`src/rtl/ncl_dr_tx_pkg.sv`:
```
// rtl/ncl_dr_tx_pkg.sv - shared NCL dual-rail types and encoding helper
//
// Purpose : transmitter state encoding and the single-rail to dual-rail bit
//           encoder, shared with the NCL receive-side bridge.
// Contents: state_e    - S_NULL / S_DATA / S_RFD / S_ERR
//           DR_NULL    - {rail1,rail0} spacer value
//           dr_encode  - one data bit -> {rail1, rail0}
package ncl_dr_tx_pkg;

  typedef enum logic [1:0] {
    S_NULL = 2'd0,
    S_DATA = 2'd1,
    S_RFD  = 2'd2,
    S_ERR  = 2'd3
  } state_e;

  localparam logic [1:0] DR_NULL = 2'b00;

  // 1 -> 10, 0 -> 01. The illegal 11 code is never produced.
  function automatic logic [1:0] dr_encode(input logic b);
    return b ? 2'b10 : 2'b01;
  endfunction

endpackage

```
`src/rtl/ncl_dr_tx_if.sv`:
```
// rtl/ncl_dr_tx_if.sv - host word handshake plus NCL dual-rail link
//
// Purpose : bundles the valid/ready word input and the NCL side (rails, ki).
// Signals : in_valid, in_ready, in_data[WIDTH] - single-rail word handshake
//           rail1, rail0 [WIDTH]               - dual-rail wavefront to the NCL fabric
//           ki                                 - completion from the NCL receiver
// Modports: slave  - the transmitter
//           master - host plus NCL receiver environment
interface ncl_dr_tx_if #(
  parameter int WIDTH = 8
);

  logic             in_valid;
  logic             in_ready;
  logic [WIDTH-1:0] in_data;
  logic             ki;
  logic [WIDTH-1:0] rail1;
  logic [WIDTH-1:0] rail0;

  modport slave (
    input  in_valid,
    input  in_data,
    input  ki,
    output in_ready,
    output rail1,
    output rail0
  );

  modport master (
    output in_valid,
    output in_data,
    output ki,
    input  in_ready,
    input  rail1,
    input  rail0
  );

endinterface

```
`src/rtl/ncl_dr_tx_sync2.sv`:
```
// rtl/ncl_dr_tx_sync2.sv - two-flop synchronizer for the async ki input
//
// Purpose : brings an asynchronous level into the clk domain (2-cycle latency).
// Ports   : i_clk - clock
//           i_rst - synchronous reset, active-high; both flops clear to 0
//           i_d   - asynchronous input
//           o_q   - synchronized output
module ncl_dr_tx_sync2 (
  input  logic i_clk,
  input  logic i_rst,
  input  logic i_d,
  output logic o_q
);

  logic r_meta;
  logic r_q;

  always_ff @(posedge i_clk) begin
    if (i_rst) begin
      r_meta <= 1'b0;
      r_q    <= 1'b0;
    end else begin
      r_meta <= i_d;
      r_q    <= r_meta;
    end
  end

  assign o_q = r_q;

endmodule

```
`src/rtl/ncl_dr_tx.sv`:
```
// rtl/ncl_dr_tx.sv - clocked-to-NCL dual-rail transmitter
//
// Purpose : accepts single-rail words on a valid/ready handshake and drives them
//           as DATA/NULL wavefronts into an asynchronous NCL pipeline, paced by
//           the receiver's completion acknowledge ki.
// Ports   : i_clk      - system clock
//           i_rst      - synchronous reset, active-high
//           bus        - ncl_dr_tx_if.slave (in_valid/in_ready/in_data, ki, rail1/rail0)
//           o_busy     - a wavefront is outstanding (state != S_NULL)
//           o_err      - sticky ack-timeout flag, cleared only by reset
//           o_tx_count - completed DATA+NULL cycles, wraps at 2^16
// Params  : WIDTH   - data bits (one rail pair each)
//           TIMEOUT - max cycles waiting on a ki transition; 0 disables the timeout
module ncl_dr_tx
  import ncl_dr_tx_pkg::*;
#(
  parameter int WIDTH   = 8,
  parameter int TIMEOUT = 1023
) (
  input  logic        i_clk,
  input  logic        i_rst,
  ncl_dr_tx_if.slave  bus,
  output logic        o_busy,
  output logic        o_err,
  output logic [15:0] o_tx_count
);

  localparam int CW = (TIMEOUT > 0) ? $clog2(TIMEOUT + 1) : 1;
  localparam logic [CW-1:0] TO_VAL = CW'(TIMEOUT);

  state_e           r_state;
  logic [WIDTH-1:0] r_rail1;
  logic [WIDTH-1:0] r_rail0;
  logic [CW-1:0]    r_cnt;
  logic [15:0]      r_tx_count;

  state_e           w_state_nxt;
  logic [WIDTH-1:0] w_rail1_nxt;
  logic [WIDTH-1:0] w_rail0_nxt;
  logic [CW-1:0]    w_cnt_nxt;
  logic [15:0]      w_tx_count_nxt;

  logic             w_ki_s;
  logic             w_in_ready;
  logic             w_err;
  logic [CW-1:0]    w_cnt_inc;
  logic             w_timeout;

  ncl_dr_tx_sync2 u_ki_sync (
    .i_clk (i_clk),
    .i_rst (i_rst),
    .i_d   (bus.ki),
    .o_q   (w_ki_s)
  );

  assign w_err      = (r_state == S_ERR);
  assign w_in_ready = (r_state == S_NULL) && w_ki_s && !w_err;
  assign w_cnt_inc  = r_cnt + CW'(1);
  assign w_timeout  = (TIMEOUT != 0) && (w_cnt_inc == TO_VAL);

  // Next-state / datapath. The ki_s test precedes the timeout test in each
  // waiting state, so an acknowledge arriving on the timeout cycle still wins.
  always_comb begin
    w_state_nxt    = r_state;
    w_rail1_nxt    = r_rail1;
    w_rail0_nxt    = r_rail0;
    w_cnt_nxt      = r_cnt;
    w_tx_count_nxt = r_tx_count;

    case (r_state)
      S_NULL: begin
        w_rail1_nxt = '0;
        w_rail0_nxt = '0;
        if (bus.in_valid && w_in_ready) begin
          for (int i = 0; i < WIDTH; i++) begin
            {w_rail1_nxt[i], w_rail0_nxt[i]} = dr_encode(bus.in_data[i]);
          end
          w_state_nxt = S_DATA;
          w_cnt_nxt   = '0;
        end
      end

      S_DATA: begin
        if (!w_ki_s) begin
          w_rail1_nxt = '0;
          w_rail0_nxt = '0;
          w_state_nxt = S_RFD;
          w_cnt_nxt   = '0;
        end else if (w_timeout) begin
          w_rail1_nxt = '0;
          w_rail0_nxt = '0;
          w_state_nxt = S_ERR;
          w_cnt_nxt   = '0;
        end else begin
          w_cnt_nxt = w_cnt_inc;
        end
      end

      S_RFD: begin
        w_rail1_nxt = '0;
        w_rail0_nxt = '0;
        if (w_ki_s) begin
          w_tx_count_nxt = r_tx_count + 16'd1;
          w_state_nxt    = S_NULL;
          w_cnt_nxt      = '0;
        end else if (w_timeout) begin
          w_state_nxt = S_ERR;
          w_cnt_nxt   = '0;
        end else begin
          w_cnt_nxt = w_cnt_inc;
        end
      end

      S_ERR: begin
        w_rail1_nxt = '0;
        w_rail0_nxt = '0;
      end

      default: begin
        w_rail1_nxt = '0;
        w_rail0_nxt = '0;
        w_state_nxt = S_NULL;
        w_cnt_nxt   = '0;
      end
    endcase
  end

  // Rails are driven straight from these flops so every bit of a wavefront
  // switches on the same edge with no glitching logic downstream.
  always_ff @(posedge i_clk) begin
    if (i_rst) begin
      r_state    <= S_NULL;
      r_rail1    <= '0;
      r_rail0    <= '0;
      r_cnt      <= '0;
      r_tx_count <= '0;
    end else begin
      r_state    <= w_state_nxt;
      r_rail1    <= w_rail1_nxt;
      r_rail0    <= w_rail0_nxt;
      r_cnt      <= w_cnt_nxt;
      r_tx_count <= w_tx_count_nxt;
    end
  end

  assign bus.in_ready = w_in_ready;
  assign bus.rail1    = r_rail1;
  assign bus.rail0    = r_rail0;
  assign o_busy       = (r_state != S_NULL);
  assign o_err        = w_err;
  assign o_tx_count   = r_tx_count;

endmodule

```
`src/flat_wrapper.sv`:
```
// flat-port wrapper written by rule: the top's interface ports become plain ports
module ncl_dr_tx_flat import ncl_dr_tx_pkg::*;
#(
  parameter int WIDTH   = 8,
  parameter int TIMEOUT = 1023
)
  (i_clk, i_rst, o_busy, o_err, o_tx_count, bus_in_valid, bus_in_data, bus_ki, bus_in_ready, bus_rail1, bus_rail0);
  ncl_dr_tx_if #(.WIDTH(WIDTH)) bus_i ();
  input  logic i_clk;
  input  logic i_rst;
  output logic o_busy;
  output logic o_err;
  output logic [15:0] o_tx_count;
  input wire logic [$bits(bus_i.in_valid)-1:0] bus_in_valid;
  input wire logic [$bits(bus_i.in_data)-1:0] bus_in_data;
  input wire logic [$bits(bus_i.ki)-1:0] bus_ki;
  output wire logic [$bits(bus_i.in_ready)-1:0] bus_in_ready;
  output wire logic [$bits(bus_i.rail1)-1:0] bus_rail1;
  output wire logic [$bits(bus_i.rail0)-1:0] bus_rail0;
  assign bus_i.in_valid = bus_in_valid;
  assign bus_i.in_data = bus_in_data;
  assign bus_i.ki = bus_ki;
  assign bus_in_ready = bus_i.in_ready;
  assign bus_rail1 = bus_i.rail1;
  assign bus_rail0 = bus_i.rail0;
  ncl_dr_tx #(.WIDTH(WIDTH), .TIMEOUT(TIMEOUT)) u_core (.i_clk(i_clk), .i_rst(i_rst), .bus(bus_i), .o_busy(o_busy), .o_err(o_err), .o_tx_count(o_tx_count));
endmodule
```
`config.mk`:
```
export PLATFORM = ihp-sg13g2
export DESIGN_NAME = ncl_dr_tx_flat
export DESIGN_NICKNAME = d
export VERILOG_FILES = /design/src/rtl/ncl_dr_tx_pkg.sv /design/src/rtl/ncl_dr_tx_if.sv /design/src/rtl/ncl_dr_tx_sync2.sv /design/src/rtl/ncl_dr_tx.sv /design/src/flat_wrapper.sv
export SDC_FILE = /design/constraint.sdc
export NUM_CORES = 1
export LEC_CHECK = 0
export BUFFER_PORTS_ARGS = -buffer_cell sg13g2_buf_2
export CAP_MARGIN = 10
export CORE_ASPECT_RATIO = 1.4
export CORE_MARGIN = 25
export CORE_UTILIZATION = 55
export DETAILED_ROUTE_END_ITERATION = 7
export GPL_TIMING_DRIVEN = 1
export PLACE_DENSITY = 0.81
export SLEW_MARGIN = 20
export SYNTH_ARGS = -nofsm -noshare
export SYNTH_HDL_FRONTEND = slang
export SYNTH_SLANG_ARGS = --single-unit
export TNS_END_PERCENT = 30
```
`constraint.sdc`:
```
create_clock -name i_clk -period 1.4 [get_ports i_clk]
set_input_delay 0 -clock i_clk [delete_from_list [all_inputs] [get_ports i_clk]]
set_output_delay 0 -clock i_clk [all_outputs]
set_load 0.01 [all_outputs]
```
== Word level (Yosys, flattened, before mapping) ==
Index checks and enable logic that the tools add are counted.
Word-level totals
  register bits after elaboration: 46
  bits of input ports: 12
  output and inout bits: 35
  word-level logic and storage cells: 49
Cells by class
  add/sub/neg operators: 2
  equal/unequal tests: 6
  mux-type cells: 24
  reductions and logical operators: 10
Operators with widths (number)
  case mux 8 bit (3 select lines): 2
  two-way mux 10 bit: 4
  two-way mux 8 bit: 4
  case mux 10 bit (3 select lines): 1
  two-way mux 2 bit: 12
  adder 16 x 1 -> 16 bit (second input constant): 1
  adder 10 x 1 -> 10 bit (second input constant): 1
  equality test 10 bit (second input constant): 1
  case mux 2 bit (3 select lines): 1
  equality test 2 bit (second input constant): 2
  AND reduction 2 bit: 2
  logical AND 1 bit: 3
  inequality test 3 x 2 -> 1 bit (second input constant): 1
  nonzero test 3 bit: 1
  equality test 2 x 1 -> 1 bit (second input constant): 1
  zero test 2 bit: 1
  inequality test 2 bit (second input constant): 1
  nonzero test 2 bit: 1
  OR reduction 2 bit: 1
  zero test 1 bit: 1

== Longest topological paths before layout ==
Gate-level depths: netlist of run 1.
  depth after elaboration: 6
  mapped depth: 6

== Cells and area by module ==
Synthesis of run 1 repeated with hierarchy kept, for this count alone.
Unflattened totals
  cell total of the unflattened synthesis: 243
  area, all modules: 4081.8 um2
Modules (own cells, without submodules)
  ncl_dr_tx: instances 1, cells each 238, area an instance 3958.4 um2, sequential area each 2155.5 um2
  ncl_dr_tx_sync2: instances 1, cells each 5, area an instance 123.4 um2, sequential area each 98.0 um2

== Least setup slack after synthesis of run 1 ==
No wires, ideal clock.
  path type: flip-flop to flip-flop
  start point: register u_core.r_state[1]
  end point: register u_core.r_tx_count[14], in the netlist u_core.o_tx_count[14]
  library setup time: 126 ps
  arrival: 1124 ps
  setup slack: 151 ps
  cell stages (with the launch flop): 6
  path buffers: 0
  period minus slack after synthesis: 1249 ps
  cells stage by stage: dfrbpq_1 > nand3b_1 > nor4_2 > nand4_1 > or3_1 > a21oi_1
On the way
  longest elaborated chain between the ends: 2
RTL lines
  start, declared: line ncl_dr_tx.sv:31  | state_e r_state;
  start signal, assigned: line ncl_dr_tx.sv:138  | r_state <= w_state_nxt;
  equality test 2 bit: line ncl_dr_tx.sv:70  | case (r_state)
  AND reduction 2 bit (no source line)
  end signal, assigned: line ncl_dr_tx.sv:142  | r_tx_count <= w_tx_count_nxt;
  end, declared: line ncl_dr_tx.sv:35  | logic [15:0] r_tx_count;
No other way between the ends.
A chain may end at the register's enable or synchronous reset.

== Worst setup path after layout of run 1 ==
  start point: register u_core.r_state[1]
  end point: register u_core.r_tx_count[15], in the netlist u_core.o_tx_count[15]
Same word-level chain as after synthesis.

==> metrics.sh, run 1 <==
SYNTHESIS.AREA_PER_INSTANCE_UM2=17.0
LAYOUT.CELLS.NON_FILLER=363
FFS_LATCHES_SYNTH=46
LAYOUT.FILLER_CELLS=324
WORST_PATH_FANOUT_MAX=8
CTSHTREEMAXLEVEL=3
CRITPATHTOPFAMILY='simple AND/OR/NAND/NOR gates'
CP-START-KIND='flop'
SYN_AREA_UM2=4010
DRT-PASS1-ITER-COUNT=4
POSTSYNTH.TOPFLOPCELL='sg13g2_dfrbpq_1'
DRT_ITER0_MARKERS=165
ANTENNA_FOUND_INITIAL=0
WORST_HOLD_PATH_TYPE='primary input to flop'
FINALPOWER_mW=2.39
ANTENNA_CELLS=0
PORT_BUFFERS=46
CTS_NUM_SINKS=46
POWER.SHARE.COMBINATIONAL_PCT=4.0
DPL.CELL_COUNT=338
INITIAL_UTILIZATION_PCT=57.0
SYNTH_SEQUENTIAL_AREA_RATIO_PCT=56.3
CP_SLOWEST_STAGE_DELAY_NS=0.26
CLK_ROOT_BUFFER_CELL='sg13g2_buf_4'
WORST_PATH_MAX_DELAY_CELL='sg13g2_dfrbpq_1'
DRTANTENNAVIOLNETS=0
LAYOUT-DRIVE-GT1-SHARE_PCT=16.3
ROUTED-VIA-COUNT=1982
TAPS=0
TIMING.CRITICAL_PATH.CELLS='nand3b_1 > buf_1 > nor3_1 > nand4_1 > or4_1 > nand2_1'
VDD_IR_DROP_MAX_V=0.00648
REG2REG_SLACK_NS=0.10
POST_CTS.RESIZED_INSTANCES=0
VIAS_PER_CELL=5.46
MAXCAPVIOLCOUNT=0
POSTSYNTHCELLCOUNT=236
METAL2_LENGTH_MM=4.60
MIN_PERIOD_NS=1.30
CRITICAL_PATH_REQUIRED_NS=1.51
TOTAL_POWER_DIVIDED_BY_CELL_AREA_nW_PER_UM2=462
PIN_COUNT_OF_THE_BIGGEST_NET_ENTERING_GLOBAL_ROUTING=9
VIA_COUNT_OF_THE_FIRST_GLOBAL_ROUTING_PASS=1893
YOSYS.AREA.TOP_TYPE='sg13g2_dfrbpq_1'
GLOBAL_ROUTE.USAGE.TOTAL_PCT=6.10
SLEW_VIOL_FINAL=0
DESIGN.DIE.AREA_UM2=18400
SETUP.WORST_PATH.END_CLASS='flop'
FINALWORSTSETUPSLACK_NS=0.103
CTS_BUFFERS=9
PLACE_WS_NS=0.111
POWER.LEAKAGE_nW=141
SEQCELLAREA_UM2=2250
FRACTION_OF_POWER_CONSUMED_BY_SEQUENTIAL_LOGIC_PCT=74.7
METAL3ROUTEDLENGTH_MM=2.86
DESIGN.CORE.AREA_UM2=7030
DETAIL_PLACEMENT_HPWL_MM=6.09
FLOORPLAN.ROWS=26
CLK_PIN_SLEW_NS=0.04
YS_TOP_CELLS_BY_AREA='sg13g2_dfrbpq_1, sg13g2_nor2_1, sg13g2_a22oi_1, sg13g2_a21oi_1, sg13g2_xor2_1'
ROUTE.FINAL.WIRE_LENGTH_MM=7.81
WORST_MARGIN_SLEW_NS=0.402
YOSYS-TOP-CELLS-COUNT='sg13g2_dfrbpq_1, sg13g2_nor2_1, sg13g2_a22oi_1'
CLOCKBUFFERDEPTH=2
ARRIVAL_NS=1.41
P_INT_mW=2.07
FMAXACHIEVABLE_MHz=771
FANOUT_VIOLATIONS=0
CTS_TREE='done'
PERIOD_UTILISATION_LAYOUT_PCT=92.7
FINISH.NET_COUNT=375
DRT-WIRELENGTH-PER-CELL_UM=21.5
GR-TOTAL-OVERFLOW=0
DETAILROUTE.WIRELENGTH.METAL4_UM=349
NETLIST.AREA_LEADER.SHARE_PCT=56.3
IOS=47
WORST_CLOCK_SKEW_NS=0.00369
DRCVIOLATIONCOUNT=0
RELSLEWSLACK_PCT=84.0
AREA.GROWTH.SYNTH_TO_FINAL_PCT=29.2
DIE_X_UM=122
SETUP_VIOL_COUNT_FINAL=0
YS.WARNINGS.COUNT=1
PATH_BUF_INV=1
POWER_SWITCHING_SHARE_PCT=13.7
FIRST_PASS_GRT_WIRE_LENGTH_MM=12.1
TIMING.FINAL.HOLD_VIOLATIONS=0
SYNTHMOSTINSTANTIATEDCELL='sg13g2_dfrbpq_1'
CRITPATHKIND='flop to flop'
OUTCOME='complete, no violations'
CLOCK_NETWORK_FRACTION_OF_TOTAL_POWER_PCT=21.3
GLOBALPLACE.CONGESTION=0.488
CHIPHEIGHT_UM=151
SYNTHDISTINCTLIBCELLS=25
CLKLATENCYLATEPIN_NS=0.22
MULTIINPUTGATEAREA_UM2=1590
POWER.SWITCHING_mW=0.327
[timing repair]
| item | 4_1_cts | 5_1_grt |
|---|---|---|
| setup buffers | 0 | 4 |
| setup endpoints to repair | 0 | 7 |
| hold endpoints to repair | 19 | 0 |
| hold buffers | 10 | 0 |
[final cells by class]
type | count | area share, %
Inverter | 15 | 1.58
Clock inverter | 2 | 0.210
Clock buffer | 9 | 2.52
Multi-Input combinational cell | 165 | 30.8
Sequential cell | 46 | 43.5
Tie cell | 46 | 6.45
Timing Repair Buffer | 80 | 14.9
[layer usage]
metal,global-route usage (%),up-vias,share of wire [%]
Metal1,-,1055,-
Metal2,17.8,869,59
Metal3,7.80,58,37
Metal4,0,0,4.5
Metal5,0,-,0
[placed cells by master, fill, tap and decap left out, types with 11 or more instances in the layout]
cell             count
sg13g2_o21ai_1      11
sg13g2_tiehi        46
sg13g2_buf_2        47
sg13g2_a21oi_1      13
sg13g2_buf_1        22
sg13g2_inv_1        17
sg13g2_nor2_1       45
sg13g2_a22oi_1      18
sg13g2_nand2_1      11
sg13g2_dfrbpq_1     46
[tightest hold or removal path: cells and delay by family]
kind | cells | cell delay [ns]
compound gates | 2 | 0.15
simple gates | 2 | 0.09
buf+inv | 1 | 0.06
[worst paths after layout]
path         cells after the start                     to               startpoint
min reg2reg                      1   u_core.u_ki_sync.o_q  u_core.u_ki_sync.r_meta
max                              6  u_core.o_tx_count[15]        u_core.r_state[1]
min                              5      u_core.r_state[0]             bus_in_valid
max reg2reg                      6  u_core.o_tx_count[15]        u_core.r_state[1]
[power by group through the flow]
stage                     clock network (mW)  logic (mW)  registers [mW]
after floorplan                            0      0.0438            1.81
after CTS                              0.523      0.0931            1.79
after detailed placement                   0      0.0758            1.81
after global routing                   0.570       0.108            1.79
after global placement                     0      0.0742            1.81
final                                  0.508      0.0965            1.79
[sequential cells by signal (all words and copies together), names as in the netlist]
signal / count
u_core.o_tx_count: 16
u_core.u_ki_sync.r_meta: 1
u_core.bus.rail1: 8
u_core.bus.rail0: 8
u_core.r_cnt: 10
u_core.r_state: 2
u_core.u_ki_sync.o_q: 1
[logic make-up (layout without fill, tap and decap cells)]
kind of cell           count (synthesis)  count (layout)  share of synthesized area, %
AO/OA/AOI/OAI                         43              43                          10.6
other                                  1              46                         0.181
flip-flops                            46              46                          56.3
buffers and inverters                 24             106                          3.85
XOR/XNOR                              15              15                          5.44
AND/OR/NAND/NOR                      107             107                          23.6
[through the flow]
step / TNS [ns] / instance area (µm²) / hold slack, ns / utilization (%)
after floorplan: 0 / 4330 / 0.0901 / -
after global placement: 0 / 4840 / 0.154 / 68.9
after detailed placement: 0 / 4840 / 0.162 / 68.9
after CTS: 0 / 5150 / 0.0795 / 73.2
after global routing: -0.00356 / 5170 / 0.117 / 73.6
final: 0 / 5170 / 0.114 / 73.6
(Power assumes the default switching activity.)
==> run 2, diff against run 1 <==
Settings changed: CELL_PAD_IN_SITES_DETAIL_PLACEMENT from default to 0, CELL_PAD_IN_SITES_GLOBAL_PLACEMENT from default to 1, CORE_UTILIZATION 55 to 44, PLACE_DENSITY 0.81 to default, PLACE_DENSITY_LB_ADDON from default to 0.1.
==> run 2 against run 1 <==
Setup slack better by 0.016 ns. Design area up 0.25%. Register-to-register slack better by 0.02 ns. First-iteration DRC count down 14%. Core utilization down 15 points.
==> metrics.sh, run 2 (same netlist as run 1, synthesis figures left out) <==
PIN_COUNT_OF_THE_BIGGEST_NET_ENTERING_GLOBAL_ROUTING=9  # unchanged
VIA_COUNT_OF_THE_FIRST_GLOBAL_ROUTING_PASS=1929  # +1.9%
CLK_ROOT_BUFFER_CELL='sg13g2_buf_4'
CLK_PIN_SLEW_NS=0.05  # about the same
SETUP_VIOL_COUNT_FINAL=0  # unchanged
INITIAL_UTILIZATION_PCT=45.6  # -11 points
DRTANTENNAVIOLNETS=0  # unchanged
TIMING.FINAL.HOLD_VIOLATIONS=0  # unchanged
ANTENNA_FOUND_INITIAL=0  # unchanged
WORST_MARGIN_SLEW_NS=0.267  # -0.135 ns
CRITPATHKIND='flop to flop'
CLOCKBUFFERDEPTH=2  # unchanged
MIN_PERIOD_NS=1.28  # -0.0159 ns
IOS=47  # unchanged
CP-START-KIND='flop'
CRITICAL_PATH.MOST_COMMON_CELL='sg13g2_nor2_1'
UTILIZATION_PCT=59.0  # -15 points
CTS_NUM_SINKS=46  # unchanged
WORST_PATH_FANOUT_MAX=8  # unchanged
PERIOD_UTILISATION_LAYOUT_PCT=91.5  # -1.1 points
LAYOUT.FILLER_CELLS=495  # +53%
DRT_ITER0_MARKERS=142  # -14%
GLOBAL_ROUTE.USAGE.TOTAL_PCT=5.17  # -0.93 points
FINISH.NET_COUNT=377  # +0.53%
DETAILROUTE.WIRELENGTH.METAL4_UM=302  # -13%
CHIPHEIGHT_UM=163  # +7.9%
MAXCAPVIOLCOUNT=0  # unchanged
LARGEST_REGISTER_FF_COUNT=16  # unchanged
RELSLEWSLACK_PCT=89.3  # +5.4 points
SLEW_VIOL_FINAL=0  # unchanged
POSTCTSSETUPREPAIRBUFS=0  # unchanged
GR-TOTAL-OVERFLOW=0  # unchanged
AREA.GROWTH.SYNTH_TO_FINAL_PCT=29.5
TIMING.CRITICAL_PATH.CELLS='nand4_1 > nor4_2 > nor2_1 > buf_1 > a22oi_1 > nor2_1'
ROUTED-VIA-COUNT=1919  # -3.2%
DESIGN.DIE.AREA_UM2=21300  # +15%
WORST_PATH_MAX_DELAY_CELL='sg13g2_nor4_2'
TOP_LAYER_USED='Metal4'
FINAL_TNS_SETUP_NS=0  # unchanged
DESIGN.CORE.AREA_UM2=8790  # +25%
FLOORPLAN.ROWS=29  # +12%
WORST_HOLD_PATH_TYPE='primary input to flop'
PLACED_AREA_UM2=4880  # +0.86%
CRITPATHTOPFAMILY='simple AND/OR/NAND/NOR gates'
ROUTE.FINAL.WIRE_LENGTH_MM=7.75  # -0.82%
WORST_CLOCK_SKEW_NS=0.00371  # +0.0000206 ns
CTS_TREE='done'
CTS_BUFFERS=9  # unchanged
FINALINSTANCEAREA_UM2=5190  # +0.25%
DRCVIOLATIONCOUNT=0  # unchanged
FANOUT_VIOLATIONS=0  # unchanged
ANTENNA_CELLS=0  # unchanged
CRITICAL_PATH_REQUIRED_NS=1.51  # about the same
PORT_BUFFERS=46  # unchanged
SETUP.WORST_PATH.END_CLASS='flop'
FMAXACHIEVABLE_MHz=780  # +1.2%
GRT_SETUP_UNREPAIRED='false'
PLACE_WS_NS=0.127  # +0.0162 ns
POWER.LEAKAGE_nW=245  # +74%
DIE_X_UM=131  # +7.0%
METAL2_LENGTH_MM=4.51  # -1.9%
FIRST_PASS_GRT_WIRE_LENGTH_MM=12.3  # +0.95%
VDD_IR_DROP_MAX_V=0.00317  # -51%
METAL3ROUTEDLENGTH_MM=2.93  # +2.5%
FF2FF_PATH_DEPTH=6  # unchanged
OUTCOME='complete, no violations'
COMMONEST_CELLS_AFTER_ROUTING_FILL_AND_TAPS_ASIDE='sg13g2_buf_2, sg13g2_dfrbpq_1, sg13g2_tiehi, sg13g2_nor2_1, sg13g2_buf_1'
VIAS_PER_CELL=5.26  # -3.7%
FINALWORSTSETUPSLACK_NS=0.119  # +0.0159 ns
GLOBALPLACE.CONGESTION=0.479  # -1.9%
POST_CTS.RESIZED_INSTANCES=0  # unchanged
DETAIL_PLACEMENT_HPWL_MM=6.14  # +0.86%
ARRIVAL_NS=1.39  # -0.02 ns
MULTIINPUTGATEAREA_UM2=1590  # unchanged
DRT-WIRELENGTH-PER-CELL_UM=21.2  # -1.4%
PATH_BUF_INV=1  # unchanged
DRT-PASS1-ITER-COUNT=4  # unchanged
LAYOUT-DRIVE-GT1-SHARE_PCT=15.9  # -0.36 points
SEQCELLAREA_UM2=2250  # unchanged
CP_NUM_CELLS=6  # unchanged
CTSHTREEMAXLEVEL=3  # unchanged
CLKLATENCYLATEPIN_NS=0.23  # about the same
CP_SLOWEST_STAGE_DELAY_NS=0.26  # about the same
TOTAL_POWER_DIVIDED_BY_CELL_AREA_nW_PER_UM2=462  # -0.10%
WORST_HOLD_STAGES=5  # unchanged
TAPS=0  # unchanged
run 2: changes by cell type in the layout (fill, tap and decap cells not counted), sizes merged:
cell | before | now
buf | 79 | 81
run 2: metrics by stage:
stage	hold WS (ns)	std cells	total power, mW
6_report	0.105	365	2.40
5_1_grt	0.0906	365	2.48
4_1_cts	0.0900	365	2.42
3_5_place_dp	0.155	344	1.89
3_3_place_gp	0.155	344	1.89
2_1_floorplan	0.0901	281	1.85
run 2: final cells by class:
cell class,count,share of cell area (%)
inverters,15,1.57
clock buffers,9,2.52
multi-input cells,165,30.7
clock inverters,2,0.210
tie cells,46,6.44
flip-flops and latches,46,43.4
repair buffers,82,15.1
run 2: metal layers:
metal	vias up	track usage, %
Metal1	1051	-
Metal2	814	14.5
Metal3	54	7.12
Metal4	0	0
Metal5	-	0
run 2: worst register-to-register path: stages (launching register included):
cell and delay [ns]:
sg13g2_dfrbpq_1 0.22, sg13g2_nand4_1 0.23, sg13g2_nor4_2 0.26, sg13g2_nor2_1 0.11, sg13g2_buf_1 0.17, sg13g2_a22oi_1 0.12
sg13g2_nor2_1 0.05
run 2: power breakdown:
group / internal (mW) / switching, mW
Sequential: 1.78 / 0.00264
Combinational: 0.0421 / 0.0548
Clock: 0.240 / 0.273
Total: 2.07 / 0.331
run 2: final timing paths:
path	slack (ns)	endpoint	startpoint
max	0.12	u_core.bus.rail0[0]	u_core.r_cnt[5]
min	0.11	u_core.r_state[0]	bus_in_valid
max reg2reg	0.12	u_core.bus.rail0[0]	u_core.r_cnt[5]
min reg2reg	0.27	u_core.u_ki_sync.o_q	u_core.u_ki_sync.r_meta
run 2: repair_timing:
action                                  4_1_cts  5_1_grt
hold buffers                                 10        0
hold endpoints to repair                     19        0
endpoints found under the setup margin        0       11
==> run 3, diff against run 2 <==
Settings changed: CORE_UTILIZATION 44 to 47, RECOVER_POWER from default to 100.
Clock period 1.4 ns to 1.6 ns, I/O delays scaled along.
==> run 3 against run 2 <==
Clock power shrank 13%. Routed wire length is 1.9% lower. Design area decreased by 3.0%. Sequential power down 13%. Setup slack improved by 0.043 ns. Fmax shrank 11%. First-iteration DRC count down 13%. Critical path type unchanged. Highest routed layer unchanged.
==> metrics.sh, run 3 (same netlist as run 1, synthesis figures left out) <==
CLK_ROOT_BUFFER_CELL='sg13g2_buf_4'
FIRST_PASS_GRT_WIRE_LENGTH_MM=12.2  # -0.35%
ANTENNA_FOUND_INITIAL=0  # unchanged
DRTANTENNAVIOLNETS=0  # unchanged
CLOCK_NETWORK_FRACTION_OF_TOTAL_POWER_PCT=21.5  # about the same
POWER.LEAKAGE_nW=209  # -15%
DRT-PASS1-ITER-COUNT=4  # unchanged
PIN_COUNT_OF_THE_BIGGEST_NET_ENTERING_GLOBAL_ROUTING=9  # unchanged
POST_CTS.RESIZED_INSTANCES=0  # unchanged
LAYOUT-DRIVE-GT1-SHARE_PCT=5.88  # -10 points
FRACTION_OF_POWER_CONSUMED_BY_SEQUENTIAL_LOGIC_PCT=74.7  # +0.2 points
CLOCKBUFFERDEPTH=2  # unchanged
WORST_MARGIN_SLEW_NS=0.429  # +0.161 ns
FINAL_TNS_SETUP_NS=0  # unchanged
WORST_PATH_FANOUT_MAX=7  # -1
RELSLEWSLACK_PCT=82.9  # -6.4 points
CTSHTREEMAXLEVEL=3  # unchanged
POWER.SHARE.COMBINATIONAL_PCT=3.8  # -0.2 points
PORT_BUFFERS=46  # unchanged
FMAXACHIEVABLE_MHz=695  # -11%
CRITPATHKIND='flop to flop'
P_INT_mW=1.80  # -13%
CTS_TREE='done'
MAXCAPVIOLCOUNT=0  # unchanged
TIMING.FINAL.HOLD_VIOLATIONS=0  # unchanged
DRT_ITER0_MARKERS=123  # -13%
TAPS=0  # unchanged
GLOBAL_ROUTE.USAGE.TOTAL_PCT=5.40  # +0.23 points
LAYOUT.FILLER_CELLS=469  # -5.3%
SETUP.WORST_PATH.END_CLASS='flop'
CHIPHEIGHT_UM=159  # -2.2%
PLACED_AREA_UM2=4820  # -1.4%
POWER.SWITCHING_mW=0.289  # -13%
IOS=47  # unchanged
VIA_COUNT_OF_THE_FIRST_GLOBAL_ROUTING_PASS=1980  # +2.6%
DESIGN.DIE.AREA_UM2=20400  # -4.2%
MIN_PERIOD_NS=1.44  # +0.157 ns
FANOUT_VIOLATIONS=0  # unchanged
TOTAL_POWER_DIVIDED_BY_CELL_AREA_nW_PER_UM2=416  # -9.9%
CTS_BUFFERS=9  # unchanged
DESIGN.CORE.AREA_UM2=8180  # -6.9%
DRCVIOLATIONCOUNT=0  # unchanged
OUTCOME='complete, no violations'
LARGEST_REGISTER_FF_COUNT=16  # unchanged
CLKLATENCYLATEPIN_NS=0.23  # about the same
INITIAL_UTILIZATION_PCT=49.0  # +3.4 points
SETUP_VIOL_COUNT_FINAL=0  # unchanged
GR-TOTAL-OVERFLOW=0  # unchanged
SLEW_VIOL_FINAL=0  # unchanged
WORST_HOLD_PATH_TYPE='primary input to flop'
WORST_CLOCK_SKEW_NS=0.00273  # -0.000977 ns
FINALINSTANCEAREA_UM2=5030  # -3.0%
DRT-WIRELENGTH-PER-CELL_UM=21.3  # +0.26%
AREA.GROWTH.SYNTH_TO_FINAL_PCT=25.5
CRITICAL_PATH_REQUIRED_NS=1.71  # +0.20 ns
GRT_SETUP_UNREPAIRED='false'
ARRIVAL_NS=1.55  # +0.16 ns
CP-START-KIND='flop'
VIAS_PER_CELL=5.28  # +0.43%
ANTENNA_CELLS=0  # unchanged
CLK_PIN_SLEW_NS=0.05  # about the same
DIE_X_UM=128  # -2.0%
CTS_NUM_SINKS=46  # unchanged
VDD_IR_DROP_MAX_V=0.00398  # +26%
POWER_SWITCHING_SHARE_PCT=13.8  # +0.016 points
PERIOD_UTILISATION_LAYOUT_PCT=89.9  # -1.6 points
LAYOUT.CELLS.MOST_COMMON='sg13g2_buf_1'
ROUTED-VIA-COUNT=1885  # -1.8%
GLOBALPLACE.CONGESTION=0.487  # +1.7%
DETAIL_PLACEMENT_HPWL_MM=6.01  # -2.2%
COMMONEST_CELLS_AFTER_ROUTING_FILL_AND_TAPS_ASIDE='sg13g2_buf_1, sg13g2_dfrbpq_1, sg13g2_tiehi, sg13g2_nor2_1, sg13g2_a22oi_1'
FINALPOWER_mW=2.09  # -13%
ROUTE.FINAL.WIRE_LENGTH_MM=7.60  # -1.9%
FINISH.NET_COUNT=369  # -2.1%
FLOORPLAN.ROWS=28  # -3.4%
run 3: cell types whose count changed in the layout (fill, tap and decap cells not counted):
cell and delta:
sg13g2_buf_2 -35, sg13g2_buf_1 +29, sg13g2_buf_8 -1, sg13g2_dlygate4sd3_1 -1
sg13g2_nor4_1 +1, sg13g2_nor4_2 -1
run 3: final timing paths:
kind,start,slack [ns],depth (start not counted),to
setup / recovery,u_core.r_cnt[2],0.16,6,u_core.r_cnt[7]
hold / removal,i_rst,0.06,3,u_core.r_cnt[4]
hold reg to reg,u_core.u_ki_sync.r_meta,0.27,1,u_core.u_ki_sync.o_q
setup reg to reg,u_core.r_cnt[2],0.16,6,u_core.r_cnt[7]
run 3: per-layer routing:
layer	GRT usage (%)	up-vias	wire length (µm)
Metal1	-	1034	-
Metal2	14.9	829	4600
Metal3	7.42	22	2890
Metal4	0	0	102
Metal5	0	-	0
run 3: worst max-delay path: stages (launching register included):
cell             delay, ns
sg13g2_dfrbpq_1       0.23
sg13g2_nand4_1        0.17
sg13g2_nor4_1         0.42
sg13g2_nor2_1         0.15
sg13g2_buf_1          0.17
sg13g2_a21oi_1        0.11
sg13g2_o21ai_1        0.07
run 3: stage by stage:
step / hold slack [ns] / util (%) / worst slack, ns / std cells
after floorplan: 0.0901 / - / 0.351 / 281
after global placement: 0.166 / 58.9 / 0.301 / 337
after detailed placement: 0.167 / 58.9 / 0.298 / 337
after CTS: 0.0544 / 62.4 / 0.271 / 357
after global routing: 0.0594 / 61.5 / 0.0413 / 357
final: 0.0598 / 61.5 / 0.161 / 357
run 3: layout make-up:
class	instances	area, µm²	share of cell area [%]
Clock buffer	9	131	2.60
Inverter	15	81.6	1.62
Clock inverter	2	10.9	0.216
Timing Repair Buffer	74	639	12.7
Tie cell	46	334	6.64
Multi-Input combinational cell	165	1580	31.4
Sequential cell	46	2250	44.8
run 3: power groups by stage:
stage          Clock, mW  Combinational (mW)  Sequential [mW]
2_1_floorplan          0              0.0384             1.58
3_3_place_gp           0              0.0655             1.58
3_5_place_dp           0              0.0658             1.58
4_1_cts            0.466              0.0793             1.56
5_1_grt            0.506              0.0897             1.56
6_report           0.449              0.0796             1.56
run 3: repair_timing:
item | in CTS | in global routing
hold endpoints to repair | 17 | 0
setup buffers | 0 | 0
hold buffers | 9 | 0
